**src/rtl/bitnet_pkg.sv**
```systemverilog
// Shared types and helpers for the binary-network datapath:
// default lane geometry, vote words and the weighted XNOR vote.
package bitnet_pkg;

  localparam int LANES_DEF     = 8;
  localparam int MAX_WORDS_DEF = 16;

  typedef logic [LANES_DEF-1:0] vote_word_t;

  typedef enum logic {
    ACCUM = 1'b0,
    HOLD  = 1'b1
  } accum_state_t;

  // A lane counts as a match when the vote agrees with its weight bit.
  function automatic vote_word_t xnor_vote(input vote_word_t vote, input vote_word_t weight);
    return ~(vote ^ weight);
  endfunction

endpackage

```
**src/rtl/popcount_tree.sv**
```systemverilog
// Combinational population count of a WIDTH-bit word, result in $clog2(WIDTH+1) bits.
module popcount_tree #(
  parameter int WIDTH = 8,
  parameter int OUT_W = $clog2(WIDTH + 1)
) (
  input  logic [WIDTH-1:0] bits,
  output logic [OUT_W-1:0] count
);

  always_comb begin
    count = '0;
    for (int i = 0; i < WIDTH; i++) begin
      count = count + OUT_W'(bits[i]);
    end
  end

endmodule

```
**src/rtl/maj_vote_accum.sv**
```systemverilog
// Sequential majority-vote neuron: accumulates weighted vote matches over a packet
// and emits one thresholded vote plus the raw count per packet.
module maj_vote_accum
  import bitnet_pkg::*;
#(
  parameter int LANES     = LANES_DEF,
  parameter int MAX_WORDS = MAX_WORDS_DEF,
  parameter int CNT_W     = $clog2(LANES * MAX_WORDS + 1)
) (
  input  logic             clk_in,
  input  logic             rst_in,
  input  logic             s_valid_in,
  output logic             s_ready_out,
  input  logic [LANES-1:0] s_votes_in,
  input  logic [LANES-1:0] s_weights_in,
  input  logic             s_last_in,
  input  logic [CNT_W-1:0] thresh_in,
  output logic             m_valid_out,
  input  logic             m_ready_in,
  output logic             m_vote_out,
  output logic [CNT_W-1:0] m_count_out,
  output logic             m_overflow_out
);

  localparam int PC_W = $clog2(LANES + 1);
  localparam int WC_W = $clog2(MAX_WORDS + 1);

  accum_state_t     state, state_nxt;
  logic [CNT_W-1:0] acc, thr, sum, thr_eff;
  logic [WC_W-1:0]  word_cnt;
  logic             first;
  logic [LANES-1:0] match;
  logic [PC_W-1:0]  pc;
  logic             accept, pkt_end;

  assign match = xnor_vote(s_votes_in, s_weights_in);

  popcount_tree #(.WIDTH(LANES), .OUT_W(PC_W)) u_popcount (
    .bits  (match),
    .count (pc)
  );

  assign s_ready_out = (state == ACCUM) && !rst_in;
  assign accept      = s_valid_in && s_ready_out;
  assign pkt_end     = s_last_in || (word_cnt == WC_W'(MAX_WORDS - 1));
  // The first word of a packet both seeds the sum and supplies the threshold.
  assign sum         = (first ? '0 : acc) + CNT_W'(pc);
  assign thr_eff     = first ? thresh_in : thr;

  always_comb begin
    state_nxt = state;
    case (state)
      ACCUM: if (accept && pkt_end) state_nxt = HOLD;
      HOLD:  if (m_ready_in)        state_nxt = ACCUM;
      default: state_nxt = ACCUM;
    endcase
  end

  always_ff @(posedge clk_in) begin
    if (rst_in) begin
      state          <= ACCUM;
      acc            <= '0;
      word_cnt       <= '0;
      thr            <= '0;
      first          <= 1'b1;
      m_valid_out    <= 1'b0;
      m_vote_out     <= 1'b0;
      m_count_out    <= '0;
      m_overflow_out <= 1'b0;
    end else begin
      state <= state_nxt;
      if (accept) begin
        if (first) begin
          thr   <= thresh_in;
          first <= 1'b0;
        end
        if (pkt_end) begin
          m_count_out    <= sum;
          m_vote_out     <= (sum >= thr_eff);
          m_overflow_out <= ~s_last_in;
          m_valid_out    <= 1'b1;
          acc            <= '0;
          word_cnt       <= '0;
          first          <= 1'b1;
        end else begin
          acc      <= sum;
          word_cnt <= word_cnt + 1'b1;
        end
      end else if (state == HOLD && m_ready_in) begin
        m_valid_out <= 1'b0;
      end
    end
  end

endmodule

```
**config.mk**
```make
export PLATFORM = asap7
export DESIGN_NAME = maj_vote_accum
export DESIGN_NICKNAME = d
export VERILOG_FILES = /design/src/rtl/bitnet_pkg.sv /design/src/rtl/popcount_tree.sv /design/src/rtl/maj_vote_accum.sv
export SDC_FILE = /design/constraint.sdc
export NUM_CORES = 1
export LEC_CHECK = 0
export BUFFER_PORTS_ARGS = -buffer_cell BUFx2_ASAP7_75t_R
export CAP_MARGIN = 20
export CORE_UTILIZATION = 60
export CORNER = TC
export CTS_CLUSTER_SIZE = 24
export DETAILED_ROUTE_END_ITERATION = 16
export PLACE_DENSITY_LB_ADDON = 0.05
export SKIP_CTS_REPAIR_TIMING = 1
export SLEW_MARGIN = 20
export SYNTH_ARGS = -nofsm -noshare
export SYNTH_HDL_FRONTEND = slang
export SYNTH_SLANG_ARGS = --single-unit
```
**constraint.sdc**
```tcl
# times in ps, capacitances in fF
create_clock -name clk_in -period 1762 [get_ports clk_in]
set_clock_uncertainty 10 [all_clocks]
set_input_delay 264.3 -clock clk_in [delete_from_list [all_inputs] [get_ports clk_in]]
set_output_delay 264.3 -clock clk_in [all_outputs]
set_load 0.5 [all_outputs]
```
Word-level counts from Yosys, hierarchy flattened
Cells that the tools add are included.
Storage, ports and cells
  flip-flop bits (word level): 34
  output and inout bits: 12
  word-level logic and storage cells: 45
Operators by class
  add/sub/neg operators: 9
  magnitude comparators: 1
  equal/unequal tests: 2
  mux-type cells: 11
  bitwise logic cells: 4
  reduce and logical (&&, ||, !) cells: 9
Operators by type and width (number)
  $add 4x1->4: 6
  $mux 8: 3
  $add 8x4->8: 1
  $ge 8x8->1: 1
  $not 8->8: 1
  $xor 8x8->8: 1
  $mux 1: 6
  $add 5x1->5 const B: 1
  $eq 5x4->1 const B: 1
  $mux 5: 1
  $logic_and 1x1->1: 4
  $reduce_and 2->1: 2
  $add 1x1->2: 1
  $ne 2x1->1 const B: 1
  $not 1->1: 2
  $pmux 1 s2: 1
  $reduce_bool 2->1: 1
  $logic_not 1->1: 1
  $logic_or 1x1->1: 1

Longest topological paths before layout
  depth after elaboration: 11
  mapped depth: 17

Hierarchy
Synthesis repeated with hierarchy kept, for this count alone.
Second synthesis, totals
  cells, all modules: 290
  area total of the unflattened synthesis: 35.502 um^2
By module, submodules not included
  maj_vote_accum: instances 1, cells each 272, area an instance 33.476 um^2, sequential area each 9.914 um^2
  popcount_tree: instances 1, cells each 18, area an instance 2.027 um^2, sequential area each 0.000 um^2

Worst setup path after synthesis
OpenSTA, ideal clock, no wires.
  path kind: input to register
  start: input s_weights_in[0]
  end: register m_vote_out
  setup time: 21.6 ps
  arrival: 872.8 ps
  required time: 1730.4 ps
  setup slack: 857.6 ps
  cell stages on the path: 17
  path buffers: 0
  cells stage by stage: XOR2x2 > XOR2x2 > FAx1 > INVx1 > FAx1 > INVx1 > FAx1 > NOR3x1 > FAx1 > INVx1 > FAx1 > OA33x2 > AND5x1 > OR4x1 > AND2x2 > AO32x1 > AOI221x1
On the way
  longest elaborated chain between the ends: 11
Ends and longest elaborated chain
  start: declaration: RTL line maj_vote_accum.sv:15  | input logic [LANES-1:0] s_weights_in,
  $xor 8x8->8: RTL line bitnet_pkg.sv:17  | return ~(vote ^ weight);
  $not 8->8: RTL line bitnet_pkg.sv:17
  $add 1x1->2: RTL line popcount_tree.sv:13  | count = count + OUT_W'(bits[i]);
  $add 4x1->4 (6 in series): RTL line popcount_tree.sv:13
  $add 8x4->8: RTL line maj_vote_accum.sv:47  | assign sum = (first ? '0 : acc) + CNT_W'(pc);
  $ge 8x8->1: RTL line maj_vote_accum.sv:79  | m_vote_out <= (sum >= thr_eff);
  end signal: assignment: RTL line maj_vote_accum.sv:79
  end: declaration: RTL line maj_vote_accum.sv:20  | output logic m_vote_out,
No other way between the ends.
A chain may end at the register's enable or synchronous reset.

Worst setup path after layout
Same ends and word-level chain as after synthesis.

==> flow_summary.json <==
{
  "outcome": "completed",
  "path_buf_inv": 4,
  "synth-main-ff-cell": "DFFHQNx1_ASAP7_75t_R",
  "syn_avg_cell_area_sq_um": 0.125,
  "finalWorstPathRequiredPeriod_ps": 914,
  "fmaxAchievable_mhz": 1090,
  "synth-compound-area-share": 0.261,
  "drtIter0Drc": 41,
  "worst-endpoint-required_ps": 1790,
  "cts_num_sinks": 34,
  "ios": 41,
  "route.final.wire_length_um": 551,
  "synth.yosys.seq_area_share": 0.311,
  "total_drc_errors_in_the_routed_layout": 0,
  "wl_on_m2_um": 205,
  "holdCritPathClass": "reg -> reg",
  "clockRootBuffer": "BUFx2_ASAP7_75t_R",
  "fp.dieW_um": 9.28,
  "final_wtd_congestion": 0.525,
  "fp.dieH_um": 9.28,
  "detailroute.via_count": 2304,
  "overflow": 0,
  "drv_cap": 0,
  "syn-instance-count": 254,
  "ys_ff_latch": 34,
  "antenna-diode-count": 0,
  "cts_buffer_depth": 2,
  "crit_path_max_incr_delay_ps": 90,
  "cts_htree_levels": 2,
  "syn_to_final_growth_pct": 13.0,
  "critical_path.cell_chain": "BUFx2, XOR2x2, XOR2x2, FAx1, INVx1, FAx1, INVx1, FAx1, NOR3x1, FAx1, INVx1, FAx1, OA33x2, AND5x1, OR4x1, AND2x2, AO32x1, AOI221x1",
  "timing.hold.worst.start": "word_cnt[4]",
  "die_area_sq_um": 86.2,
  "total_switching_power_uw": 22.5,
  "p_total_uw": 62.8,
  "swShare": 0.359,
  "std_cell_rows": 26,
  "power.static_leakage_uw": 0.0302,
  "crit_path_start": "s_weights_in[0]",
  "all_layer_gr_usage": 0.0829,
  "wl_m3_um": 272,
  "timing_worst_setup_path_type": "in -> reg",
  "p_clk_frac": 0.200,
  "m4_wirelength_um": 47,
  "worstSetupEndpointType": "flop",
  "routedWlPerCell_um": 1.61,
  "clk_transition_reported_paths_ps": 37,
  "route.detailed.vias_per_inst": 6.74,
  "most-common-layout-cells": "BUFx2_ASAP7_75t_R (45), INVx1_ASAP7_75t_R (35), DFFHQNx1_ASAP7_75t_R (34)",
  "num-nets-final": 324,
  "crit_family": "adder cells",
  "yosys.area_share.xor_xnor": 0.0755,
  "kind_of_start_point_of_the_critical_path": "input pin",
  "crit_path_max_fanout": 5,
  "final_min_period_over_clock_period": 0.519,
  "first_global_vias": 2204,
  "numCtsBuffers": 5,
  "synth_comb_area_leader": "compound AO/OA/AOI/OAI gates",
  "dp_hpwl_um": 415,
  "setup-tns-final_ps": 0,
  "final_layout_size_suffix_gt1_frac": 0.421,
  "seqPwrFrac": 0.406,
  "worst_slew_margin_rel": 0.361,
  "timing.rr.start": "first",
  "syn_nets": 289,
  "drtAntennaViolNets": 0,
  "post_synth_and_or_nand_nor_area_fraction": 0.234,
  "async_flop_share": 0,
  "grt_pass1_wl_um": 942,
  "worst_ep_arrival_time_ps": 942,
  "tritoncts": "done",
  "timing.critical_path.mode_cell": "FAx1_ASAP7_75t_R",
  "maximum_number_of_pins_on_one_net_before_global_route_repair": 25,
  "start_util": 0.627,
  "most_frequent_standard_cell_in_the_layout_excluding_fill_and_tap_cells": "BUFx2_ASAP7_75t_R",
  "power_frac_comb": 0.395,
  "clock_latency_late_sink_ps": 54,
  "tightest_slew_ps": 204,
  "fin_hold_ws_ps": 48.8,
  "slew_viol_final": 0,
  "power_per_cell_area_mw_per_mm2": 1740,
  "finalHoldViolCount": 0,
  "synth-warning-count": 1,
  "final_setup_vio_count": 0,
  "synth_fa_ha_area_frac": 0.0426,
  "yosys_cell_types": 36,
  "power.ir.vdd_worst_v": 0.000421,
  "synth_area_sq_um": 31.8,
  "unrepaired_setup_endpoints_after_global_routing": "false",
  "core_area_sq_um": 50.8,
  "io_buffers": 40,
  "number_of_iterations_in_the_first_detailed_routing_pass": 3,
  "p_int_uw": 40.2,
  "library_cell_contributing_the_largest_single_delay_on_the_critical_path": "FAx1_ASAP7_75t_R"
}
[flip-flops by register name (all words and copies together) (netlist names), 5 cells and up]
| name | count |
|---|---|
| m_count_out | 8 |
| thr | 8 |
| word_cnt | 5 |
| acc | 8 |
[Yosys cell counts (2+ instances only)]
library cell          number  area share
AND2x2_ASAP7_75t_R        18       0.049
AND3x1_ASAP7_75t_R         3      0.0082
AO21x1_ASAP7_75t_R        14       0.038
AO21x2_ASAP7_75t_R         2      0.0064
AO221x1_ASAP7_75t_R        2      0.0092
BUFx2_ASAP7_75t_R         11       0.025
DFFHQNx1_ASAP7_75t_R      34        0.31
FAx1_ASAP7_75t_R           6       0.038
INVx1_ASAP7_75t_R         35       0.048
NAND2x1_ASAP7_75t_R       17       0.047
NAND3x1_ASAP7_75t_R        2       0.010
NOR2x1_ASAP7_75t_R        15       0.041
OA211x2_ASAP7_75t_R       14       0.051
OA21x2_ASAP7_75t_R        16       0.051
OAI21x1_ASAP7_75t_R        7       0.026
OAI22x1_ASAP7_75t_R        6       0.027
OR2x2_ASAP7_75t_R          3      0.0082
OR3x1_ASAP7_75t_R         14       0.038
OR4x1_ASAP7_75t_R          5       0.016
XNOR2x2_ASAP7_75t_R        9       0.045
XOR2x2_ASAP7_75t_R         6       0.030
[tightest hold or removal path, delay by kind of cell, from the launching register on]
| kind | cells | cell delay (ps) |
|---|---|---|
| DFF | 1 | 56 |
| and+or+nand+nor | 1 | 17 |
| buffers and inverters | 1 | 6 |
[layer usage]
layer | global-route usage | part of all wire
M2 | 0.179 | 0.37
M3 | 0.163 | 0.49
M4 | 0.0283 | 0.085
M5 | 0.0335 | 0.045
M6 | 0 | 0
M7 | 0 | 0
[path summary, 6_finish.rpt]
check / cells past startpoint / to / slack [ps]
min reg2reg: 2 / word_cnt[4] / 49
max: 18 / m_vote_out / 848
min: 2 / word_cnt[4] / 49
max reg2reg: 11 / m_vote_out / 1083
[logic make-up (layout without fill, tap and decap cells)]
family,count (synthesis),in the layout
simple gates,81,81
compound gates,70,70
buf+inv,47,83
flops,34,34
xor+xnor,15,15
fa+ha+maj,7,7
[through the flow]
stage	setup slack, ps	instance area (sq um)	instances	util
finish	848	36.0	342	0.709
global route	814	36.0	342	0.709
CTS	847	36.0	342	0.709
detailed placement	788	35.4	334	0.697
global placement	808	35.4	334	0.697
floorplan	858	31.8	254	-
[power groups by stage]
stage	Clock, uW	Combinational (uW)	Sequential (uW)
after floorplan	0	21.8	26.2
after global placement	0	24.5	26.5
after detailed placement	0	24.7	26.5
after CTS	12.7	24.7	25.5
after global routing	13.2	26.0	25.5
final	12.5	24.8	25.5
[final cells by class]
cell class                 instances  area, sq um
multi-input combinational        173         19.5
clock inverter                     3        0.248
fill                             290         14.8
timing repair buffer              40         2.92
clock buffer                       5        0.365
tap                               52         1.52
sequential                        34         9.91
inverter                          35         1.53
Note: power is estimated with default switching activity, not from simulation.
